**src/rtl/ls_pwm_gen_multi_if.sv**
```systemverilog
// Configuration bus for the multi-channel low-speed PWM generator.
// The host drives the staging-register writes through the master side.
interface ls_pwm_gen_multi_if #(
    parameter int NUM_CH  = 4,
    parameter int CNT_W   = 16,
    parameter int BURST_W = 8,
    parameter int CH_W    = (NUM_CH > 1) ? $clog2(NUM_CH) : 1
);
    logic               cfg_wr;
    logic [CH_W-1:0]    cfg_ch;
    logic [CNT_W-1:0]   cfg_period;
    logic [CNT_W-1:0]   cfg_duty;
    logic [BURST_W-1:0] cfg_burst;
    logic               cfg_pol;

    modport master (
        output cfg_wr, cfg_ch, cfg_period,
        output cfg_duty, cfg_burst, cfg_pol
    );

    modport slave (
        input cfg_wr, cfg_ch, cfg_period,
        input cfg_duty, cfg_burst, cfg_pol
    );
endinterface

```
**src/rtl/ls_pwm_gen_multi.sv**
```systemverilog
// Multi-channel low-speed PWM generator with staged/active config,
// programmable period, duty, polarity and burst length per channel.
module ls_pwm_gen_multi #(
    parameter int NUM_CH  = 4,
    parameter int CNT_W   = 16,
    parameter int BURST_W = 8
) (
    input  logic                clk_50M_o,
    input  logic                rst_n,
    ls_pwm_gen_multi_if.slave   cfg,
    input  logic [NUM_CH-1:0]   ch_start,
    input  logic [NUM_CH-1:0]   ch_stop,
    output logic [NUM_CH-1:0]   pwm_out,
    output logic [NUM_CH-1:0]   ch_busy,
    output logic [NUM_CH-1:0]   ch_done
);

    typedef struct packed {
        logic [CNT_W-1:0]   period;
        logic [CNT_W-1:0]   duty;
        logic [BURST_W-1:0] burst;
        logic               pol;
    } cfg_t;

    typedef enum logic {
        S_IDLE,
        S_RUN
    } state_t;

    cfg_t w_wr_cfg;

    assign w_wr_cfg = {cfg.cfg_period, cfg.cfg_duty,
                       cfg.cfg_burst, cfg.cfg_pol};

    for (genvar i = 0; i < NUM_CH; i++) begin : g_ch
        cfg_t               r_stg;
        cfg_t               r_act;
        state_t             r_st;
        logic [CNT_W-1:0]   r_cnt;
        logic [BURST_W-1:0] r_pcnt;
        logic               r_pwm;
        logic               r_busy;
        logic               r_done;

        logic               w_sel;
        logic               w_wrap;
        logic               w_last;
        logic [CNT_W-1:0]   w_cnt_inc;
        logic [BURST_W-1:0] w_pcnt_inc;

        // Out-of-range channel numbers never match, so they are dropped.
        assign w_sel      = cfg.cfg_wr && (int'(cfg.cfg_ch) == i);
        assign w_wrap     = (r_cnt == r_act.period);
        assign w_cnt_inc  = r_cnt + CNT_W'(1);
        assign w_pcnt_inc = r_pcnt + BURST_W'(1);
        assign w_last     = (r_act.burst != '0) &&
                            (w_pcnt_inc == r_act.burst);

        always_ff @(posedge clk_50M_o or negedge rst_n) begin
            if (!rst_n) begin
                r_stg  <= '0;
                r_act  <= '0;
                r_st   <= S_IDLE;
                r_cnt  <= '0;
                r_pcnt <= '0;
                r_pwm  <= 1'b0;
                r_busy <= 1'b0;
                r_done <= 1'b0;
            end else begin
                r_done <= 1'b0;
                if (w_sel) begin
                    r_stg <= w_wr_cfg;
                end
                unique case (r_st)
                    S_IDLE: begin
                        if (ch_start[i] && !ch_stop[i]) begin
                            r_st   <= S_RUN;
                            r_act  <= r_stg;
                            r_cnt  <= '0;
                            r_pcnt <= '0;
                            r_busy <= 1'b1;
                            r_pwm  <= (r_stg.duty != '0) ^ r_stg.pol;
                        end else begin
                            r_pwm <= r_stg.pol;
                        end
                    end
                    S_RUN: begin
                        if (ch_stop[i]) begin
                            r_st   <= S_IDLE;
                            r_busy <= 1'b0;
                            r_pwm  <= r_stg.pol;
                        end else if (w_wrap && w_last) begin
                            r_st   <= S_IDLE;
                            r_cnt  <= '0;
                            r_busy <= 1'b0;
                            r_done <= 1'b1;
                            r_pwm  <= r_stg.pol;
                        end else if (w_wrap) begin
                            // Reload uses the staging value from before
                            // any write landing in this same cycle.
                            r_act <= r_stg;
                            r_cnt <= '0;
                            if (r_pcnt != '1) begin
                                r_pcnt <= w_pcnt_inc;
                            end
                            r_pwm <= (r_stg.duty != '0) ^ r_stg.pol;
                        end else begin
                            r_cnt <= w_cnt_inc;
                            r_pwm <= (w_cnt_inc < r_act.duty) ^
                                     r_act.pol;
                        end
                    end
                    default: r_st <= S_IDLE;
                endcase
            end
        end

        assign pwm_out[i] = r_pwm;
        assign ch_busy[i] = r_busy;
        assign ch_done[i] = r_done;
    end

endmodule

```
**src/flat_wrapper.sv**
```systemverilog
// flat-port wrapper written by rule: the top's interface ports become plain ports
module ls_pwm_gen_multi_flat 
#(
    parameter int NUM_CH  = 4,
    parameter int CNT_W   = 16,
    parameter int BURST_W = 8
)
  (clk_50M_o, rst_n, ch_start, ch_stop, pwm_out, ch_busy, ch_done, cfg_cfg_wr, cfg_cfg_ch, cfg_cfg_period, cfg_cfg_duty, cfg_cfg_burst, cfg_cfg_pol);
  ls_pwm_gen_multi_if #(.NUM_CH(NUM_CH), .CNT_W(CNT_W), .BURST_W(BURST_W)) cfg_i ();
  input  logic clk_50M_o;
  input  logic rst_n;
  input  logic [NUM_CH-1:0] ch_start;
  input  logic [NUM_CH-1:0] ch_stop;
  output logic [NUM_CH-1:0] pwm_out;
  output logic [NUM_CH-1:0] ch_busy;
  output logic [NUM_CH-1:0] ch_done;
  input wire logic [$bits(cfg_i.cfg_wr)-1:0] cfg_cfg_wr;
  input wire logic [$bits(cfg_i.cfg_ch)-1:0] cfg_cfg_ch;
  input wire logic [$bits(cfg_i.cfg_period)-1:0] cfg_cfg_period;
  input wire logic [$bits(cfg_i.cfg_duty)-1:0] cfg_cfg_duty;
  input wire logic [$bits(cfg_i.cfg_burst)-1:0] cfg_cfg_burst;
  input wire logic [$bits(cfg_i.cfg_pol)-1:0] cfg_cfg_pol;
  assign cfg_i.cfg_wr = cfg_cfg_wr;
  assign cfg_i.cfg_ch = cfg_cfg_ch;
  assign cfg_i.cfg_period = cfg_cfg_period;
  assign cfg_i.cfg_duty = cfg_cfg_duty;
  assign cfg_i.cfg_burst = cfg_cfg_burst;
  assign cfg_i.cfg_pol = cfg_cfg_pol;
  ls_pwm_gen_multi #(.NUM_CH(NUM_CH), .CNT_W(CNT_W), .BURST_W(BURST_W)) u_core (.clk_50M_o(clk_50M_o), .rst_n(rst_n), .cfg(cfg_i), .ch_start(ch_start), .ch_stop(ch_stop), .pwm_out(pwm_out), .ch_busy(ch_busy), .ch_done(ch_done));
endmodule
```
**config.mk**
```make
export PLATFORM = asap7
export DESIGN_NAME = ls_pwm_gen_multi_flat
export DESIGN_NICKNAME = d
export VERILOG_FILES = /design/src/rtl/ls_pwm_gen_multi_if.sv /design/src/rtl/ls_pwm_gen_multi.sv /design/src/flat_wrapper.sv
export SDC_FILE = /design/constraint.sdc
export NUM_CORES = 1
export LEC_CHECK = 0
export BUFFER_PORTS_ARGS = -buffer_cell BUFx3_ASAP7_75t_R
export CAP_MARGIN = 10
export CORE_UTILIZATION = 57
export CORNER = WC
export DETAILED_ROUTE_END_ITERATION = 16
export HOLD_SLACK_MARGIN = 10.0
export PLACE_DENSITY = 0.83
export SETUP_SLACK_MARGIN = 10.0
export SYNTH_ARGS = -nofsm -noshare
export SYNTH_HDL_FRONTEND = slang
export SYNTH_SLANG_ARGS = --single-unit
```
**constraint.sdc**
```tcl
# times in ps, capacitances in fF
create_clock -name clk_50M_o -period 720 [get_ports clk_50M_o]
set_clock_uncertainty 10 [all_clocks]
set_input_delay 72 -clock clk_50M_o [delete_from_list [all_inputs] [get_ports clk_50M_o]]
set_output_delay 72 -clock clk_50M_o [all_outputs]
set_load 2 [all_outputs]
```
**asap7_excerpts/config.mk**
```make
# From asap7/config.mk (excerpt)
# The design's config.mk overrides what is set with ?=.
export DONT_USE_CELLS          = *x1p*_ASAP7* *xp*_ASAP7*
export DONT_USE_CELLS          += SDF* ICG*
export IO_PLACER_H             ?= M4
export IO_PLACER_V             ?= M5
export MIN_ROUTING_LAYER       ?= M2
export MIN_CLK_ROUTING_LAYER   ?= M4
export MAX_ROUTING_LAYER       ?= M7
```
**asap7_excerpts/tech.lef**
```lef
# From asap7/lef/asap7_tech_1x_201209.lef (excerpt)
LAYER M1
  TYPE ROUTING ;
  DIRECTION VERTICAL ;
  PITCH 0.036 ;
  WIDTH 0.018 ;
END M1
LAYER M2
  TYPE ROUTING ;
  DIRECTION HORIZONTAL ;
  WIDTH 0.018 ;
  PITCH 0.045 0.036 ;
END M2
LAYER M3
  TYPE ROUTING ;
  DIRECTION VERTICAL ;
  PITCH 0.036 ;
  WIDTH 0.018 ;
END M3
LAYER M4
  TYPE ROUTING ;
  DIRECTION HORIZONTAL ;
  PITCH 0.048 ;
  WIDTH 0.024 ;
END M4
LAYER M5
  TYPE ROUTING ;
  DIRECTION VERTICAL ;
  PITCH 0.048 ;
  WIDTH 0.024 ;
END M5
LAYER M6
  TYPE ROUTING ;
  DIRECTION HORIZONTAL ;
  PITCH 0.064 ;
  WIDTH 0.032 ;
END M6
LAYER M7
  TYPE ROUTING ;
  DIRECTION VERTICAL ;
  PITCH 0.064 ;
  WIDTH 0.032 ;
  TYPE ROUTING ;
  DIRECTION VERTICAL ;
END M7
# From asap7/lef/asap7sc7p5t_28_R_1x_220121a.lef (excerpt)
SITE asap7sc7p5t
  CLASS CORE ;
  SIZE 0.054 BY 0.270 ;
END asap7sc7p5t
```
**asap7_excerpts/setRC.tcl**
```tcl
# From asap7/setRC.tcl (excerpt)
# Resistance in kohm and capacitance in fF, per um of wire. Final timing uses extracted values instead.
set_layer_rc -layer M2 -resistance 4.62311E-02 -capacitance 1.84542E-01
set_layer_rc -layer M3 -resistance 3.63251E-02 -capacitance 1.53955E-01
set_layer_rc -layer M4 -resistance 2.03083E-02 -capacitance 1.89434E-01
set_layer_rc -layer M5 -resistance 1.93005E-02 -capacitance 1.71593E-01
set_layer_rc -layer M6 -resistance 1.18619E-02 -capacitance 1.76146E-01
set_layer_rc -layer M7 -resistance 1.25311E-02 -capacitance 1.47030E-01
set_wire_rc -signal -resistance 3.23151E-02 -capacitance 1.73323E-01
set_wire_rc -clock -resistance 5.13971E-02 -capacitance 1.44549E-01
```
**asap7_excerpts/cells.lib**
```liberty
/* An excerpt, not the whole library; the values are those that the flow read. It holds, for a
   selection of cell families, the type with the most instances after synthesis of the first run.
   Some cells of the worst setup path after synthesis of the first run are included. Some of that
   path's arcs have their delay table, in full. Where several tables fit an arc's edges, the slowest
   sets its delay; tables that set no delay on this path are left out. Units and nominal conditions,
   the same in each file, are given once. Other cells, attributes and tables are omitted. */
/* asap7/lib/NLDM/asap7sc7p5t_AO_RVT_SS_nldm_211120.lib.gz */
library (asap7sc7p5t_AO_RVT_SS_nldm_211120) {
  delay_model : table_lookup;
  capacitive_load_unit (1,ff);
  leakage_power_unit : "1pW";
  time_unit : "1ps";
  voltage_unit : "1V";
  nom_temperature : 100;
  nom_voltage : 0.63;
  operating_conditions (PVT_0P63V_100C) {
    process : 1;
    temperature : 100;
    voltage : 0.63;
  }
  cell (AO21x1_ASAP7_75t_R) {
    area : 0.08748;
    leakage_power () {
      value : 1595.57;
    }
    pin (Y) {
      direction : output;
      function : "(A1 * A2) + (B)";
    }
    pin (A1) {
      direction : input;
      capacitance : 0.514506;
      rise_capacitance : 0.514506;
      fall_capacitance : 0.50706;
    }
    pin (A2) {
      direction : input;
      capacitance : 0.528252;
      rise_capacitance : 0.528014;
      fall_capacitance : 0.528252;
    }
    pin (B) {
      direction : input;
      capacitance : 0.529141;
      rise_capacitance : 0.525341;
      fall_capacitance : 0.529141;
    }
  }
}
/* asap7/lib/NLDM/asap7sc7p5t_INVBUF_RVT_SS_nldm_220122.lib.gz */
library (asap7sc7p5t_INVBUF_RVT_SS_nldm_211120) {
  cell (BUFx2_ASAP7_75t_R) {
    area : 0.0729;
    leakage_power () {
      value : 1885.9;
    }
    pin (Y) {
      direction : output;
      function : "A";
    }
    pin (A) {
      direction : input;
      capacitance : 0.5065;
      rise_capacitance : 0.5065;
      fall_capacitance : 0.506375;
    }
  }
}
/* asap7/lib/NLDM/asap7sc7p5t_OA_RVT_SS_nldm_211120.lib.gz */
library (asap7sc7p5t_OA_RVT_SS_nldm_211120) {
  lu_table_template (delay_template_7x7_x1) {
    variable_1 : input_net_transition;
    variable_2 : total_output_net_capacitance;
  }
  cell (OA21x2_ASAP7_75t_R) {
    area : 0.10206;
    pin (Y) {
      direction : output;
      function : "(A1 * B) + (A2 * B)";
      timing () {
        related_pin : "B";
        timing_sense : positive_unate;
        timing_type : combinational;
        when : "(A1 * !A2)";
        cell_rise (delay_template_7x7_x1) {
          index_1 ("5, 10, 20, 40, 80, 160, 320");
          index_2 ("1.44, 2.88, 5.76, 11.52, 23.04, 46.08, 92.16");
          values ( \
            "31.3748, 37.1879, 47.3201, 66.2706, 103.404, 177.302, 324.842", \
            "32.7354, 38.5181, 48.6489, 67.6206, 104.745, 178.646, 326.18", \
            "35.238, 41.0318, 51.1656, 70.1338, 107.277, 181.18, 328.713", \
            "40.1875, 45.9779, 56.11, 75.0625, 112.223, 186.125, 333.661", \
            "48.4416, 54.4008, 64.7197, 83.7389, 120.904, 194.813, 342.381", \
            "60.4605, 66.692, 77.1917, 96.3661, 133.995, 207.638, 355.171", \
            "77.876, 84.6309, 95.6108, 115.022, 152.373, 226.569, 374.313" \
          );
        }
      }
    }
    pin (A1) {
      direction : input;
      capacitance : 0.513005;
      rise_capacitance : 0.508331;
      fall_capacitance : 0.513005;
    }
    pin (A2) {
      direction : input;
      capacitance : 0.542924;
      rise_capacitance : 0.542924;
      fall_capacitance : 0.542145;
    }
    pin (B) {
      direction : input;
      capacitance : 0.531608;
      rise_capacitance : 0.531608;
      fall_capacitance : 0.525547;
    }
  }
}
/* asap7/lib/NLDM/asap7sc7p5t_SEQ_RVT_SS_nldm_220123.lib */
library (asap7sc7p5t_SEQ_RVT_SS_nldm_220123) {
  lu_table_template (delay_template_7x7) {
    variable_1 : input_net_transition;
    variable_2 : total_output_net_capacitance;
  }
  cell (DFFASRHQNx1_ASAP7_75t_R) {
    area : 0.37908;
    leakage_power () {
      value : 4004.39;
    }
    pin (QN) {
      direction : output;
      function : "IQN";
      timing () {
        related_pin : "CLK";
        timing_sense : non_unate;
        timing_type : rising_edge;
        cell_fall (delay_template_7x7) {
          index_1 ("5, 10, 20, 40, 80, 160, 320");
          index_2 ("0.72, 1.44, 2.88, 5.76, 11.52, 23.04, 46.08");
          values ( \
            "80.3453, 89.6984, 103.894, 124.444, 157.11, 215.258, 327.35", \
            "82.1774, 91.5516, 105.75, 126.286, 158.988, 217.08, 329.112", \
            "85.879, 95.2297, 109.433, 129.978, 162.66, 220.817, 332.963", \
            "92.7843, 102.134, 116.347, 136.878, 169.595, 227.733, 339.94", \
            "103.8, 113.186, 127.4, 147.952, 180.674, 238.76, 350.848", \
            "119.48, 128.851, 143.06, 163.615, 196.357, 254.443, 366.515", \
            "141.763, 151.05, 165.217, 185.76, 218.484, 276.574, 388.898" \
          );
        }
      }
    }
    pin (CLK) {
      direction : input;
      capacitance : 0.433982;
      rise_capacitance : 0.433982;
      fall_capacitance : 0.433396;
    }
    pin (D) {
      direction : input;
      capacitance : 0.527811;
      rise_capacitance : 0.527811;
      fall_capacitance : 0.521693;
    }
    pin (RESETN) {
      direction : input;
      capacitance : 0.704025;
      rise_capacitance : 0.704025;
      fall_capacitance : 0.701066;
    }
    pin (SETN) {
      direction : input;
      capacitance : 1.02641;
      rise_capacitance : 1.02641;
      fall_capacitance : 1.0259;
    }
    ff (IQN,IQNN) {
      clear : "!SETN";
      clocked_on : "CLK";
      next_state : "!D";
      preset : "!RESETN";
    }
  }
}
/* asap7/lib/NLDM/asap7sc7p5t_SIMPLE_RVT_SS_nldm_211120.lib.gz */
library (asap7sc7p5t_SIMPLE_RVT_SS_nldm_211120) {
  lu_table_template (delay_template_7x7_x1) {
    variable_1 : input_net_transition;
    variable_2 : total_output_net_capacitance;
  }
  cell (NOR2x1_ASAP7_75t_R) {
    area : 0.08748;
    leakage_power () {
      value : 1352.53;
    }
    pin (Y) {
      direction : output;
      function : "(!A * !B)";
    }
    pin (A) {
      direction : input;
      capacitance : 0.940205;
      rise_capacitance : 0.913092;
      fall_capacitance : 0.940205;
    }
    pin (B) {
      direction : input;
      capacitance : 0.955654;
      rise_capacitance : 0.955654;
      fall_capacitance : 0.953931;
    }
  }
  cell (XOR2x2_ASAP7_75t_R) {
    area : 0.16038;
    pin (Y) {
      direction : output;
      function : "(A * !B) + (!A * B)";
      timing () {
        related_pin : "B";
        timing_sense : positive_unate;
        timing_type : combinational;
        when : "!A";
        cell_fall (delay_template_7x7_x1) {
          index_1 ("5, 10, 20, 40, 80, 160, 320");
          index_2 ("1.44, 2.88, 5.76, 11.52, 23.04, 46.08, 92.16");
          values ( \
            "40.0681, 45.6265, 54.6293, 70.0737, 98.7059, 154.795, 266.484", \
            "41.4099, 46.9765, 55.9751, 71.4292, 100.062, 156.144, 267.84", \
            "43.7918, 49.3594, 58.36, 73.8197, 102.449, 158.55, 270.237", \
            "48.8182, 54.4002, 63.3976, 78.8618, 107.516, 163.541, 275.221", \
            "57.4808, 63.1645, 72.2694, 87.8805, 116.607, 172.651, 284.334", \
            "69.8479, 75.9453, 85.4894, 101.426, 130.349, 186.54, 298.201", \
            "86.9655, 93.6107, 103.833, 120.37, 149.684, 206.007, 317.966" \
          );
        }
      }
    }
    pin (A) {
      direction : input;
      capacitance : 0.847255;
      rise_capacitance : 0.783507;
      fall_capacitance : 0.847255;
    }
    pin (B) {
      direction : input;
      capacitance : 0.901156;
      rise_capacitance : 0.901156;
      fall_capacitance : 0.893152;
    }
  }
}
```
# ---- Word level (Yosys, flattened, before mapping)
# Index checks and enable logic that the tools add are counted.
dict set report totals {
  ff_bits 440
  in_bits 54
  out_inout_bits 12
}
dict set report op_classes {
  add_sub_neg 8
  order_cmp 4
  n_eq_ne 39
  n_mux 128
  n_bitwise 12
  n_reduce_logical 45
}
# op n
set op_table {}
lappend op_table {{$mux 41} 16}
lappend op_table {{$pmux 41 s2} 4}
lappend op_table {{$mux 16} 16}
lappend op_table {{$mux 8} 20}
lappend op_table {{$pmux 16 s2} 4}
lappend op_table {{$add 16x1->16 const B} 4}
lappend op_table {{$eq 16x16->1} 4}
lappend op_table {{$lt 16x16->1} 4}
lappend op_table {{$pmux 8 s2} 4}
lappend op_table {{$reduce_bool 16->1} 4}
lappend op_table {{$mux 1} 52}
lappend op_table {{$add 8x1->8 const B} 4}
lappend op_table {{$eq 8x8->1} 4}
lappend op_table {{$ne 2x2->1 const B} 16}
lappend op_table {{$ne 8x8->1 const B} 4}
lappend op_table {{$reduce_bool 8->1} 4}
lappend op_table {{$pmux 1 s2} 12}
lappend op_table {{$reduce_and 5->1} 4}
lappend op_table {{$logic_and 1x1->1} 16}
lappend op_table {{$reduce_and 2->1} 8}
lappend op_table {{$reduce_and 4->1} 4}
lappend op_table {{$ne 3x3->1 const B} 4}
lappend op_table {{$ne 2x1->1 const B} 4}
lappend op_table {{$xor 1x1->1} 8}
lappend op_table {{5 further kinds} 12}

# ---- Depth between registers and ports, before layout
# Gate-level depths: netlist of the first run.
dict set report depth {
  word_depth 7
  mapped_depth 13
  depth_no_buf 10
}

# ---- Worst setup path after synthesis of the first run
# Ideal clock, no wire load.
dict set report synth_timing {
  kind {flip-flop to flip-flop}
  from {register u_core.g_ch[1].r_cnt[10]}
  to {register u_core.g_ch[1].r_act[23] in the netlist's numbering}
  setup_time_ps 34.4
  arrival_ps 679.3
  t_required_ps 675.6
  setup_slack_ps -3.7
  path_stages_with_launch 13
  synth_period_minus_slack_ps 723.7
  cell_sequence {DFFASRHQNx1 -> XOR2x2 -> OR4x1 -> OR5x1 -> OR3x1 -> BUFx2 -> OR5x1 -> AND3x1 -> OR2x2 -> BUFx2 -> BUFx2 -> NAND2x1 -> OA21x2}
}
dict set report synth_between {
  elab_chain_len 4
  elab_cells_between_ends 5
}
# item line_no
set synth_lines {}
lappend synth_lines {{from (decl)} ls_pwm_gen_multi.sv:39} ;# logic [CNT_W-1:0] r_cnt;
lappend synth_lines {{from (signal assigned)} ls_pwm_gen_multi.sv:108} ;# r_cnt <= w_cnt_inc;
lappend synth_lines {{$eq 16x16->1 *} ls_pwm_gen_multi.sv:53} ;# assign w_wrap = (r_cnt == r_act.period);
lappend synth_lines {{$logic_and 1x1->1} ls_pwm_gen_multi.sv:92} ;# end else if (w_wrap && w_last) begin
lappend synth_lines {{$ne 2x2->1 (no line)} --}
lappend synth_lines {{$reduce_and 4->1 (no line) *} --}
lappend synth_lines {{to (signal assigned)} ls_pwm_gen_multi.sv:78} ;# r_act <= r_stg;
lappend synth_lines {{to (signal assigned)} ls_pwm_gen_multi.sv:101} ;# r_act <= r_stg;
lappend synth_lines {{to (decl)} ls_pwm_gen_multi.sv:37} ;# cfg_t r_act;
# Mark *: on every way between the ends. The rest lies on a longest branch, timed or not.
# A chain may end at the register's enable or synchronous reset.

# ---- Worst setup path in the final report of the first run
dict set report layout_timing {
  from {register u_core.g_ch[0].r_cnt[1]}
  to {register u_core.g_ch[0].r_act[15] in the netlist's numbering}
}
dict set report layout_between {
  elab_chain_len 4
  elab_cells_between_ends 5
}
# item line_no
set layout_lines {}
lappend layout_lines {{from (decl)} ls_pwm_gen_multi.sv:39}
lappend layout_lines {{from (signal assigned)} ls_pwm_gen_multi.sv:108}
lappend layout_lines {{$eq 16x16->1 *} ls_pwm_gen_multi.sv:53}
lappend layout_lines {{$logic_and 1x1->1} ls_pwm_gen_multi.sv:92}
lappend layout_lines {{$ne 2x2->1 (no line)} --}
lappend layout_lines {{$reduce_and 4->1 (no line) *} --}
lappend layout_lines {{to (signal assigned)} ls_pwm_gen_multi.sv:78}
lappend layout_lines {{to (signal assigned)} ls_pwm_gen_multi.sv:101}
lappend layout_lines {{to (decl)} ls_pwm_gen_multi.sv:37}
# Marked as above.

# ---- Use of the excerpt's cells after synthesis of the first run
# cell n total_area_um2
set synth_cell_usage {}
lappend synth_cell_usage {DFFASRHQNx1 440 166.795}
lappend synth_cell_usage {AO21x1 275 24.057}
lappend synth_cell_usage {NOR2x1 206 18.021}
lappend synth_cell_usage {BUFx2 166 12.101}
lappend synth_cell_usage {OA21x2 114 11.635}
lappend synth_cell_usage {XOR2x2 57 9.142}
lappend synth_cell_usage {{other types (35)} 1062 109.190}
lappend synth_cell_usage {total 2320 350.941}

# ---- Worst setup path after synthesis of the first run, arc by arc
# Ideal clock, no wire load.
dict set report synth_path_start {
  kind {flip-flop to flip-flop}
  launch_clock_arrival_ps 0.0
}
# cell arc edge_in_out in_slew_ps output_load_fF arc_delay_ps t_out_ps
set synth_arcs {}
lappend synth_arcs {DFFASRHQNx1 {CLK to QN} {rise to fall} 0.0 3.61 107.2 107.2}
lappend synth_arcs {XOR2x2 {B to Y} {fall to fall} 66.9 0.51 51.0 158.2}
lappend synth_arcs {OR4x1 {B to Y} {fall to fall} 15.3 0.48 53.3 211.5}
lappend synth_arcs {OR5x1 {A to Y} {fall to fall} 19.9 0.55 59.1 270.6}
lappend synth_arcs {OR3x1 {A to Y} {fall to fall} 24.2 0.51 42.8 313.4}
lappend synth_arcs {BUFx2 {A to Y} {fall to fall} 16.7 5.57 43.8 357.2}
lappend synth_arcs {OR5x1 {C to Y} {fall to fall} 34.6 2.03 84.3 441.5}
lappend synth_arcs {AND3x1 {C to Y} {fall to fall} 40.3 2.43 43.3 484.8}
lappend synth_arcs {OR2x2 {B to Y} {fall to fall} 29.9 0.51 38.5 523.3}
lappend synth_arcs {BUFx2 {A to Y} {fall to fall} 13.3 4.49 39.6 562.9}
lappend synth_arcs {BUFx2 {A to Y} {fall to fall} 29.5 9.66 58.6 621.5}
lappend synth_arcs {NAND2x1 {B to Y} {fall to rise} 54.4 0.53 24.0 645.5}
lappend synth_arcs {OA21x2 {B to Y} {rise to rise} 29.1 0.53 33.8 679.3}
dict set report synth_path_end {
  arrival_ps 679.3
  t_required_ps 675.6
  setup_slack_ps -3.7
}

==> results of run 1 <==
==> power by group through the flow <==
stage | Sequential [mW] | Combinational (mW) | Clock, mW
after CTS | 0.708 | 0.432 | 0.407
after global placement | 0.715 | 0.412 | 0
after detailed placement | 0.717 | 0.422 | 0
after global routing | 0.715 | 0.456 | 0.423
final | 0.709 | 0.436 | 0.407
after floorplan | 0.693 | 0.372 | 0
==> cell type report <==
class | instances | area (µm²)
fillers | 2770 | 213
flip-flops and latches | 440 | 167
multi-input cells | 1571 | 165
repair buffers | 283 | 23.0
tie cells | 440 | 19.2
clock buffers | 31 | 8.59
inverters | 135 | 5.90
well taps | 182 | 5.31
clock inverters | 12 | 1.62
==> worst min-delay path, cell delays in order <==
cell	delay [ps]
BUFx2	19
BUFx2	24
BUFx12	34
BUFx8	62
==> sequential cells by signal, summed over array words and instances, names as in the netlist <==
signal / count
u_core.g_ch.r_stg: 164
u_core.g_ch.r_busy: 4
u_core.g_ch.r_pwm: 4
u_core.g_ch.r_cnt: 64
u_core.g_ch.r_st: 4
u_core.g_ch.r_pcnt: 32
u_core.g_ch.r_act: 164
u_core.g_ch.r_done: 4
==> cells in the final DEF, fill, tap and decap left out, types with 6 or more instances in the layout <==
cell / Yosys / layout
AND2x2: 152 / 152
AND3x1: 51 / 50
AND4x1: 31 / 31
AND5x1: 12 / 12
AO21x1: 275 / 274
AO221x1: 7 / 7
AO22x1: 12 / 12
AO32x1: 37 / 37
AOI21x1: 147 / 147
BUFx16f: 0 / 22
BUFx2: 166 / 191
BUFx3: 6 / 72
BUFx5: 0 / 7
BUFx6f: 0 / 8
BUFx8: 0 / 7
DFFASRHQNx1: 440 / 440
INVx1: 135 / 135
MAJx2: 6 / 6
NAND2x1: 86 / 86
NOR2x1: 206 / 206
NOR3x1: 13 / 13
OA211x2: 24 / 24
OA21x2: 114 / 114
OA31x2: 8 / 8
OAI21x1: 55 / 55
OAI22x1: 13 / 13
OR2x2: 42 / 42
OR3x1: 63 / 63
OR4x1: 28 / 28
OR5x1: 19 / 19
TIEHIx1: 1 / 440
XNOR2x2: 83 / 83
XOR2x2: 57 / 57
==> cells by family after synthesis <==
| logic type | share of synthesized area [%] |
|---|---|
| adder cells (fa/ha/maj) | 0.224 |
| AND/OR/NAND/NOR | 18.5 |
| XOR/XNOR | 6.55 |
| flip-flops | 47.5 |
| buffers and inverters | 5.31 |
| AO/OA/AOI/OAI | 21.9 |
| other | 0.0125 |
==> per-layer routing <==
metal	up-vias	GRT usage (%)	routed length, µm
M7	-	0	0
M6	0	0	0
M5	0	2.09	189
M4	126	2.50	960
M3	1677	26.1	3840
M2	13400	27.9	2300
M1	8610	-	-
==> timing repair <==
item                                    4_1_cts  5_1_grt
setup buffers                                 0        8
hold buffers                                108        0
endpoints found under the setup margin        0       61
hold endpoints to repair                    260        0
==> worst min path at each step <==
stage / cells after the start / to / slack, ps / startpoint
after floorplan: 0 / u_core.g_ch[0].r_act[0] / 34 / rst_n
after global placement: 1 / u_core.g_ch[3].r_act[38] / 76 / u_core.g_ch[3].r_stg[38]
after detailed placement: 1 / u_core.g_ch[3].r_act[39] / 77 / u_core.g_ch[3].r_stg[39]
after CTS: 5 / u_core.g_ch[1].r_stg[40] / 10 / cfg_cfg_ch[1]
after global routing: 4 / u_core.g_ch[1].r_stg[33] / 12 / cfg_cfg_period[8]
final: 4 / u_core.g_ch[2].r_pcnt[3] / 15 / rst_n
==> stage by stage <==
stage / util, % / std cells / area, µm²
after global placement: 61.9 / 2935 / 377
after global routing: 65.0 / 3094 / 396
after detailed placement: 61.9 / 2935 / 377
after CTS: 64.9 / 3086 / 395
final: 65.0 / 3094 / 396
after floorplan: - / 2759 / 370
==> parameters.txt, run 1 <==
Parameter                              Value

Clock network
  CTS tree ... done
  CTS Buf Count ... 25
  Clock Tree Root ... BUFx8
  Clock-pin transition on the worst setup and hold timing paths ... around 26 ps
  H-tree levels ... 1
  Number of sinks driven by the clock tree ... 440
  Clock latency on the worst-skew pair ... between 100 and 150 ps
  Maximum buffer depth of the clock tree ... 3

Yosys
  Top cells by count, synth ... DFFASRHQNx1, AO21x1, NOR2x1
  Biggest area consumer among synthesized cells ... DFFASRHQNx1
  Number of flip-flops and latches in the synthesized netlist ... 440
  Most frequently used flop master after synthesis ... DFFASRHQNx1
  Distinct cell type count after synthesis ... 41
  Dominant cell by count in the synthesized netlist ... DFFASRHQNx1
  Portion of the post-synthesis area used by sequential elements ... about 48%
  Async S/R FF share, synth ... between 90% and 100%
  Syn Inst Count ... about 2300
  Synthesized area divided by synthesized cell count ... approximately 0.15 µm²
  Top post-synthesis cells by area ... DFFASRHQNx1, AO21x1, NOR2x1
  Area share of the leading cell type in the synthesized netlist ... 47.5%
  Post-synth design cell area ... about 350 µm²
  Number of warnings printed during yosys synthesis ... 1

Timing
  Final worst path period need ... 697 ps
  Sum of negative setup slack ... 0 ps
  Ratio of final minimum period to clock period ... 96.8%
  Final Slew Violations ... 0
  Actual slew at the worst max-slew pin ... 252 ps
  Final worst-path setup slack ... 23.2 ps
  Unrepaired setup endpoints after global routing ... no
  Final-report setup violation count ... 0
  Fmax ... 1440 MHz
  Hold_ws ... approximately 15 ps
  Headroom to the max-slew limit ... a little over a fifth
  Number of hold violations in the final report ... 0

Floorplan
  Initial core utilization ... 57.6%
  Die outline area ... between 700 and 800 µm²
  Core Region ... 609 µm²
  Chip Width ... 26.8 µm
  Number of placement rows ... 91
  Io pins ... 66
  Die Y ... 26.8 µm

Routing
  Detailed router's first-iteration violation count ... between 600 and 700
  Wire length per cell after detailed routing ... 2.35 µm
  Post-route DRC ... 0
  Wire length reported by the detailed router ... 7.29 mm
  Overall via count from detail_route ... 23800
  Vias per inst ... 7.70
  Number of iterations in the first detailed-routing pass ... 6
  Antenna-violating nets left ... 0

Placement
  Count of port buffers added during placement ... between 60 and 70
  Placement Setup Slack ... 24.7 ps
  Routability Congestion ... 0.602
  Dpl hpwl ... 5.16 mm

Power
  Net load switching power ... 0.503 mW
  Peak supply drop ... 2.14 mV
  Internal Pwr Total ... 1.05 mW
  Clock share of power ... between 20% and 30%
  Sequential Power Share ... between 40% and 50%
  Total design power ... 1.55 mW
  Static leakage ... 3750 nW
  Sw Share ... roughly 32%
  Ratio of total power to cell area ... 3920 nW/µm²
  Comb power frac ... 28.1%

Critical path
  Critical path arrival ... ~800 ps
  Sort of element at the start of the critical path ... flop
  Endpoint of the worst-slack reg-to-reg timing path ... u_core.g_ch[0].r_act[15]
  Startpoint of the lowest-slack register-to-register path ... u_core.g_ch[0].r_cnt[1]
  Launching instance or port of the critical path ... u_core.g_ch[0].r_cnt[1]
  Number of cells on the worst reg-to-reg path ... 11
  Worst path max stage delay ... 94 ps
  Most common cell on crit path ... AND5x1
  Ordered list of cells on the worst path ... BUFx2 -> XNOR2x2 -> AND4x1 -> AND5x1 -> AND3x1 -> AND5x1 -> NOR2x1 -> AO31x2 -> BUFx4f -> NAND2x1 -> OA21x2
  Worst setup endpoint ... u_core.g_ch[0].r_act[15]
  Capturing element type of the critical path ... flop
  Setup slack, reg-to-reg ... 23 ps
  Required time of the critical path ... just over 800 ps
  Start-to-end type of the worst setup path ... flop to flop
  Largest fanout of any net on the critical path ... 29
  Instance count on the critical path ... 11
  Slowest cell on crit path ... DFFASRHQNx1
  Crit-path leading delay family ... simple AND/OR/NAND/NOR gates
  Number of buffers and inverters on the critical path ... 2

Outcome
  Status ... finished clean

GRT
  Largest net degree at the start of global routing ... 78
  Overflow left after global routing ... 0
  Via count of the first global-routing pass ... 22000
  Total Routing Usage GR ... about an eighth
  Global-route wire length before repair ... ~11 mm

Finish
  Area growth, synth to finish ... 12.8%
  NumNets Final ... 2950
  Antenna fix cells ... 0
  Layout cell share with drive strength beyond 1 ... 28.4%

Job
  Number of violations of the max-capacitance limit ... 0

Worst hold path
  Type of the tightest min-delay check ... primary input to asynchronous set/reset pin
Power figures use the tool's default switching activity.
==> run 2: changes to the inputs <==
--- a/config.mk
+++ b/config.mk
@@ -11,6 +11,7 @@
 export CORNER = WC
 export DETAILED_ROUTE_END_ITERATION = 16
 export HOLD_SLACK_MARGIN = 10.0
+export MAX_ROUTING_LAYER = M5
 export PLACE_DENSITY = 0.83
 export SETUP_SLACK_MARGIN = 10.0
 export SYNTH_ARGS = -nofsm -noshare
==> run 2 against run 1 <==
Compared with the run above: setup slack got worse by 7.5 ps; sequential power about the same; routed wire length up 0.14%; largest cell class unchanged; worst hold slack got worse by 6.1 ps; first-iteration DRC count increased by 12%.
==> parameters.txt, run 2 (synthesis results as in run 1) <==
Parameter                              Value

Timing
  Headroom to the max-slew limit ... 22.7% (+1.4 points)
  Number of hold violations in the final report ... 0 (unchanged)
  Final Slew Violations ... 0 (unchanged)
  Ratio of final minimum period to clock period ... 97.8% (+1.0 points)
  Final-report setup violation count ... 0 (unchanged)
  Actual slew at the worst max-slew pin ... 247 ps (-4.39 ps)
  Sum of negative setup slack ... 0 ps (unchanged)
  Hold_ws ... 9.34 ps (-6.08 ps)
  Fmax ... 1420 MHz (-1.1%)
  Unrepaired setup endpoints after global routing ... yes
  Final worst-path setup slack ... 15.7 ps (-7.51 ps)
  Final worst path period need ... 704 ps (+7.51 ps)

Worst hold path
  Type of the tightest min-delay check ... primary input to asynchronous set/reset pin

Critical path
  Largest fanout of any net on the critical path ... 7 (-76%)
  Capturing element type of the critical path ... flop
  Number of cells on the worst reg-to-reg path ... 11 (unchanged)
  Critical path arrival ... 825 ps (+28 ps)
  Start-to-end type of the worst setup path ... flop to flop
  Startpoint of the lowest-slack register-to-register path ... u_core.g_ch[3].r_cnt[4]
  Setup slack, reg-to-reg ... 16 ps (-8 ps)
  Required time of the critical path ... 841 ps (+21 ps)
  Launching instance or port of the critical path ... u_core.g_ch[3].r_cnt[4]
  Endpoint of the worst-slack reg-to-reg timing path ... u_core.g_ch[3].r_pwm
  Sort of element at the start of the critical path ... flop
  Worst setup endpoint ... u_core.g_ch[3].r_pwm

Floorplan
  Chip Width ... 26.8 µm (unchanged)
  Die Y ... 26.8 µm (unchanged)
  Number of placement rows ... 91 (unchanged)
  Io pins ... 66 (unchanged)
  Die outline area ... 719 µm² (unchanged)
  Initial core utilization ... 57.6% (unchanged)
  Core Region ... 609 µm² (unchanged)

Clock network
  Clock latency on the worst-skew pair ... 143 ps (about the same)
  H-tree levels ... 1 (unchanged)
  CTS tree ... done
  CTS Buf Count ... 26 (+4.0%)
  Maximum buffer depth of the clock tree ... 3 (unchanged)
  Clock-pin transition on the worst setup and hold timing paths ... 25 ps (about the same)
  Number of sinks driven by the clock tree ... 440 (unchanged)
  Clock Tree Root ... BUFx8

Outcome
  Status ... finished clean

Routing
  M2 Routed Length ... 2.30 mm (about the same)
  Wire length per cell after detailed routing ... 2.35 µm (-0.22%)
  Detailed router's first-iteration violation count ... 748 (+12%)
  M3 wirelength from detailed routing ... 3.83 mm (-0.10%)
  Number of iterations in the first detailed-routing pass ... 5 (-1)
  Wire length reported by the detailed router ... 7.30 mm (+0.14%)
  Detail Route M4 WL ... 973 µm (+1.4%)
  Overall via count from detail_route ... 23900 (+0.18%)
  Vias per inst ... 7.69 (-0.17%)
  Post-route DRC ... 0 (unchanged)
  Antenna-violating nets left ... 0 (unchanged)

Finish
  Combined area of the multi-input logic cells ... 165 µm² (unchanged)
  Area growth, synth to finish ... 13.2%
  Biggest registers after layout ... u_core.g_ch.r_act (164), u_core.g_ch.r_stg (164), u_core.g_ch.r_cnt (64)
  NumNets Final ... 2958 (+0.27%)
  Design area ... 397 µm² (+0.34%)
  FF/Latch Area ... 167 µm² (unchanged)
  Layout cell share with drive strength beyond 1 ... 28.7% (+0.27 points)
  Antenna fix cells ... 0 (unchanged)
  Filler instances ... 2732 (-1.4%)
  Leading cell types in the layout, fill and taps excluded ... DFFASRHQNx1, TIEHIx1, AO21x1

Placement
  Placement Setup Slack ... 24.8 ps (+0.130 ps)
  Routability Congestion ... 0.659 (+9.5%)
  Count of port buffers added during placement ... 65 (unchanged)
  Cell Area, Placed ... 377 µm² (about the same)
  Dpl hpwl ... 5.15 mm (-0.11%)

GRT
  Global-route wire length before repair ... 11.3 mm (-1.3%)
  Largest net degree at the start of global routing ... 88 (+13%)
  Overflow left after global routing ... 0 (unchanged)
  Total Routing Usage GR ... 15.5% (+3.5 points)
  Via count of the first global-routing pass ... 21500 (-2.0%)

Job
  Number of violations of the max-capacitance limit ... 0 (unchanged)

Power
  Total design power ... 1.59 mW (+2.3%)
  Ratio of total power to cell area ... 4000 nW/µm² (+2.0%)
  Static leakage ... 3790 nW (+0.96%)
  Peak supply drop ... 2.28 mV (+6.2%)
==> run 2: per-layer routing <==
metal | track usage [%] | part of all wire, %
M2 | 28.5 | 32
M3 | 25.6 | 53
M4 | 1.99 | 13
M5 | 2.01 | 2.6
M6 | - | 0
M7 | - | 0
==> run 2: critical path: stages (launching register included) <==
cell and delay (ps):
DFFASRHQNx1 107, OR5x1 113, BUFx2 58, OR2x2 49, AO32x1 48, AND2x2 33
AO221x1 45, OA211x2 58, OA211x2 50, OA22x2 44, OR3x1 48, AO31x2 30
==> run 2: layout make-up <==
cell class                      count  area share [%]
Sequential cell                   440            42.0
Clock buffer                       38            2.60
Clock inverter                      9           0.213
Tie cell                          440            4.84
Tap cell                          182            1.34
Inverter                          135            1.49
Multi-Input combinational cell   1571            41.7
Timing Repair Buffer              290            5.89
==> run 2: report_power, final <==
| part | internal (mW) | switching (mW) |
|---|---|---|
| clock network | 0.242 | 0.200 |
| logic | 0.236 | 0.199 |
| registers | 0.605 | 0.103 |
==> run 2: worst min-delay path by stage <==
| stage | start | end | slack, ps | depth (start not counted) |
|---|---|---|---|---|
| 4_1_cts | cfg_cfg_wr | u_core.g_ch[3].r_stg[38] | 12 | 3 |
| 6_report | rst_n | u_core.g_ch[2].r_act[21] | 9 | 4 |
| 5_1_grt | cfg_cfg_period[2] | u_core.g_ch[1].r_stg[27] | 11 | 4 |
| 3_5_place_dp | u_core.g_ch[1].r_act[9] | u_core.g_ch[1].r_act[9] | 75 | 1 |
| 2_1_floorplan | rst_n | u_core.g_ch[0].r_act[0] | 34 | 0 |
| 3_3_place_gp | u_core.g_ch[1].r_act[35] | u_core.g_ch[1].r_act[35] | 76 | 1 |
==> run 2: what timing repair did <==
| action | in CTS | in global routing |
|---|---|---|
| endpoints found under the setup margin | 0 | 44 |
| hold buffers | 109 | 1 |
| setup buffers | 0 | 12 |
| endpoints found under the hold margin | 264 | 1 |
==> run 2: per-stage QoR <==
| stage | utilization (%) | cells |
|---|---|---|
| after floorplan | - | 2759 |
| after global placement | 61.9 | 2936 |
| after detailed placement | 61.9 | 2936 |
| after CTS | 65.1 | 3092 |
| after global routing | 65.2 | 3105 |
| final | 65.2 | 3105 |
==> run 3: changes to the inputs <==
--- a/config.mk
+++ b/config.mk
@@ -5,7 +5,7 @@
 export SDC_FILE = /design/constraint.sdc
 export NUM_CORES = 1
 export LEC_CHECK = 0
-export BUFFER_PORTS_ARGS = -buffer_cell BUFx3_ASAP7_75t_R
+export BUFFER_PORTS_ARGS = -buffer_cell BUFx2_ASAP7_75t_R
 export CAP_MARGIN = 10
 export CORE_UTILIZATION = 57
 export CORNER = WC
==> run 3 against run 2 <==
Compared with the run above: cell count decreased by 0.48%; flip-flop and latch count unchanged; total power down 2.4%; non-clock buffer count down 13; register-to-register slack gained 2 ps; first-iteration DRC count shrank 5.3%; critical endpoint is now u_core.g_ch[3].r_act[34].
==> parameters.txt, run 3 (synthesis results as in run 1) <==
Parameter                              Value

Finish
  Leading cell types in the layout, fill and taps excluded ... DFFASRHQNx1, TIEHIx1, AO21x1
  Filler instances ... 2703 (-1.1%)
  Area growth, synth to finish ... 12.5%
  Design area ... 395 µm² (-0.62%)
  Antenna fix cells ... 0 (unchanged)
  Biggest registers after layout ... u_core.g_ch.r_act (164), u_core.g_ch.r_stg (164), u_core.g_ch.r_cnt (64)
  NumNets Final ... 2944 (-0.47%)
  Layout cell share with drive strength beyond 1 ... 28.4% (-0.33 points)

Clock network
  Clock Tree Root ... BUFx8
  H-tree levels ... 1 (unchanged)
  CTS Buf Count ... 25 (-3.8%)
  Number of sinks driven by the clock tree ... 440 (unchanged)
  CTS tree ... done
  Clock latency on the worst-skew pair ... 138 ps (-5 ps)
  Clock-pin transition on the worst setup and hold timing paths ... 25 ps (about the same)
  Maximum buffer depth of the clock tree ... 3 (unchanged)

Floorplan
  Number of placement rows ... 91 (unchanged)
  Io pins ... 66 (unchanged)
  Core Region ... 609 µm² (unchanged)
  Die outline area ... 719 µm² (unchanged)
  Die Y ... 26.8 µm (unchanged)
  Chip Width ... 26.8 µm (unchanged)
  Initial core utilization ... 57.6% (unchanged)

Timing
  Final Slew Violations ... 0 (unchanged)
  Ratio of final minimum period to clock period ... 97.6% (-0.24 points)
  Actual slew at the worst max-slew pin ... 281 ps (+33.7 ps)
  Headroom to the max-slew limit ... 12.2% (-11 points)
  Fmax ... 1420 MHz (+0.25%)
  Sum of negative setup slack ... 0 ps (unchanged)
  Hold_ws ... 20.8 ps (+11.4 ps)
  Number of hold violations in the final report ... 0 (unchanged)
  Final worst path period need ... 703 ps (-1.75 ps)
  Unrepaired setup endpoints after global routing ... yes
  Final-report setup violation count ... 0 (unchanged)

Critical path
  Required time of the critical path ... 811 ps (-29 ps)
  Critical path arrival ... 794 ps (-31 ps)
  Capturing element type of the critical path ... flop
  Launching instance or port of the critical path ... u_core.g_ch[3].r_cnt[1]
  Startpoint of the lowest-slack register-to-register path ... u_core.g_ch[3].r_cnt[1]
  Largest fanout of any net on the critical path ... 25 (+18)
  Number of cells on the worst reg-to-reg path ... 11 (unchanged)
  Endpoint of the worst-slack reg-to-reg timing path ... u_core.g_ch[3].r_act[34]
  Sort of element at the start of the critical path ... flop
  Start-to-end type of the worst setup path ... flop to flop
  Setup slack, reg-to-reg ... 17 ps (+2 ps)

Placement
  Cell Area, Placed ... 377 µm² (about the same)
  Routability Congestion ... 0.664 (+0.80%)
  Dpl hpwl ... 5.17 mm (+0.31%)
  Count of port buffers added during placement ... 65 (unchanged)

Power
  Static leakage ... 3730 nW (-1.7%)
  Peak supply drop ... 1.77 mV (-22%)
  Ratio of total power to cell area ... 3920 nW/µm² (-1.8%)

Worst hold path
  Critical hold path startpoint ... cfg_cfg_burst[7]
  Type of the tightest min-delay check ... primary input to flop
  Count of cells along the worst hold path ... 4
  Capture endpoint of the worst hold path ... u_core.g_ch[0].r_stg[8]

GRT
  Largest net degree at the start of global routing ... 87 (-1.1%)
  Via count of the first global-routing pass ... 21400 (-0.38%)
  Global-route wire length before repair ... 11.4 mm (+0.64%)
  Overflow left after global routing ... 0 (unchanged)
  Total Routing Usage GR ... 15.6% (+0.042 points)

Outcome
  Status ... finished clean

Routing
  Vias per inst ... 7.74 (+0.77%)
  Wire length per cell after detailed routing ... 2.36 µm (+0.33%)
  Antenna-violating nets left ... 0 (unchanged)
  Wire length reported by the detailed router ... 7.28 mm (-0.15%)
  Detailed router's first-iteration violation count ... 708 (-5.3%)
  Post-route DRC ... 0 (unchanged)
  Number of iterations in the first detailed-routing pass ... 4 (-1)
  Overall via count from detail_route ... 23900 (+0.28%)

Job
  Number of violations of the max-capacitance limit ... 0 (unchanged)
-- run 3: cell count changes in the layout (fill, tap and decap cells not counted), sizes merged --
cell     change
INV          +3
CKINVDC      +1
BUF         -19
-- run 3: through the flow --
stage	total power, mW	setup slack (ps)	utilization, %	std cells
floorplan	1.07	11.9	-	2759
global placement	1.13	38.6	61.9	2938
finish	1.55	17.5	64.8	3090
global route	1.59	6.10	64.8	3090
detailed placement	1.14	32.0	61.9	2938
CTS	1.54	19.7	64.8	3087
-- run 3: final cells by class --
class / instances / area [µm²] / share of cell area (%)
clock buffer: 32 / 8.59 / 2.17
clock inverter: 13 / 1.44 / 0.366
inverter: 135 / 5.90 / 1.50
multi-input combinational: 1571 / 166 / 41.9
sequential: 440 / 167 / 42.2
tap: 182 / 5.31 / 1.34
tie: 440 / 19.2 / 4.87
timing repair buffer: 277 / 22.0 / 5.58
-- run 3: worst max-delay path by stage --
| stage | end | slack [ps] | depth (start not counted) |
|---|---|---|---|
| 2_1_floorplan | u_core.g_ch[1].r_pwm | 12 | 13 |
| 3_3_place_gp | u_core.g_ch[3].r_act[11] | 39 | 10 |
| 3_5_place_dp | u_core.g_ch[2].r_pwm | 32 | 11 |
| 4_1_cts | u_core.g_ch[3].r_act[7] | 20 | 10 |
| 5_1_grt | u_core.g_ch[3].r_act[26] | 6 | 11 |
| 6_report | u_core.g_ch[3].r_act[34] | 17 | 11 |
-- run 3: routing by layer --
metal | share of wire (%) | vias to the layer above | global-route usage, % | wire (µm)
M1 | - | 8599 | - | -
M2 | 31 | 13400 | 28.8 | 2290
M3 | 52 | 1775 | 25.6 | 3820
M4 | 14 | 152 | 2.18 | 999
M5 | 2.4 | 0 | 1.81 | 174
M6 | 0 | 0 | - | 0
M7 | 0 | - | - | 0
-- run 3: worst max-delay path, cell delays in order (launching register included) --
cell and delay (ps):
DFFASRHQNx1 95, BUFx3 53, XOR2x2 46, OR4x1 58, OR5x1 62, OR3x1 66, OR3x1 55, NOR2x1 30
NOR2x1 60, BUFx6f 60, AND2x2 42, AOI21x1 19
-- run 3: power by group --
group	total, mW	internal (mW)	switching (mW)
sequential	0.708	0.604	0.103
clock	0.406	0.204	0.201
combinational	0.436	0.234	0.200
total	1.55	1.04	0.504
-- run 3: repair_timing --
action                                  in CTS  in global routing
endpoints found under the setup margin       0                 49
hold buffers                               104                  0
hold endpoints to repair                   254                  0
setup buffers                                0                  3
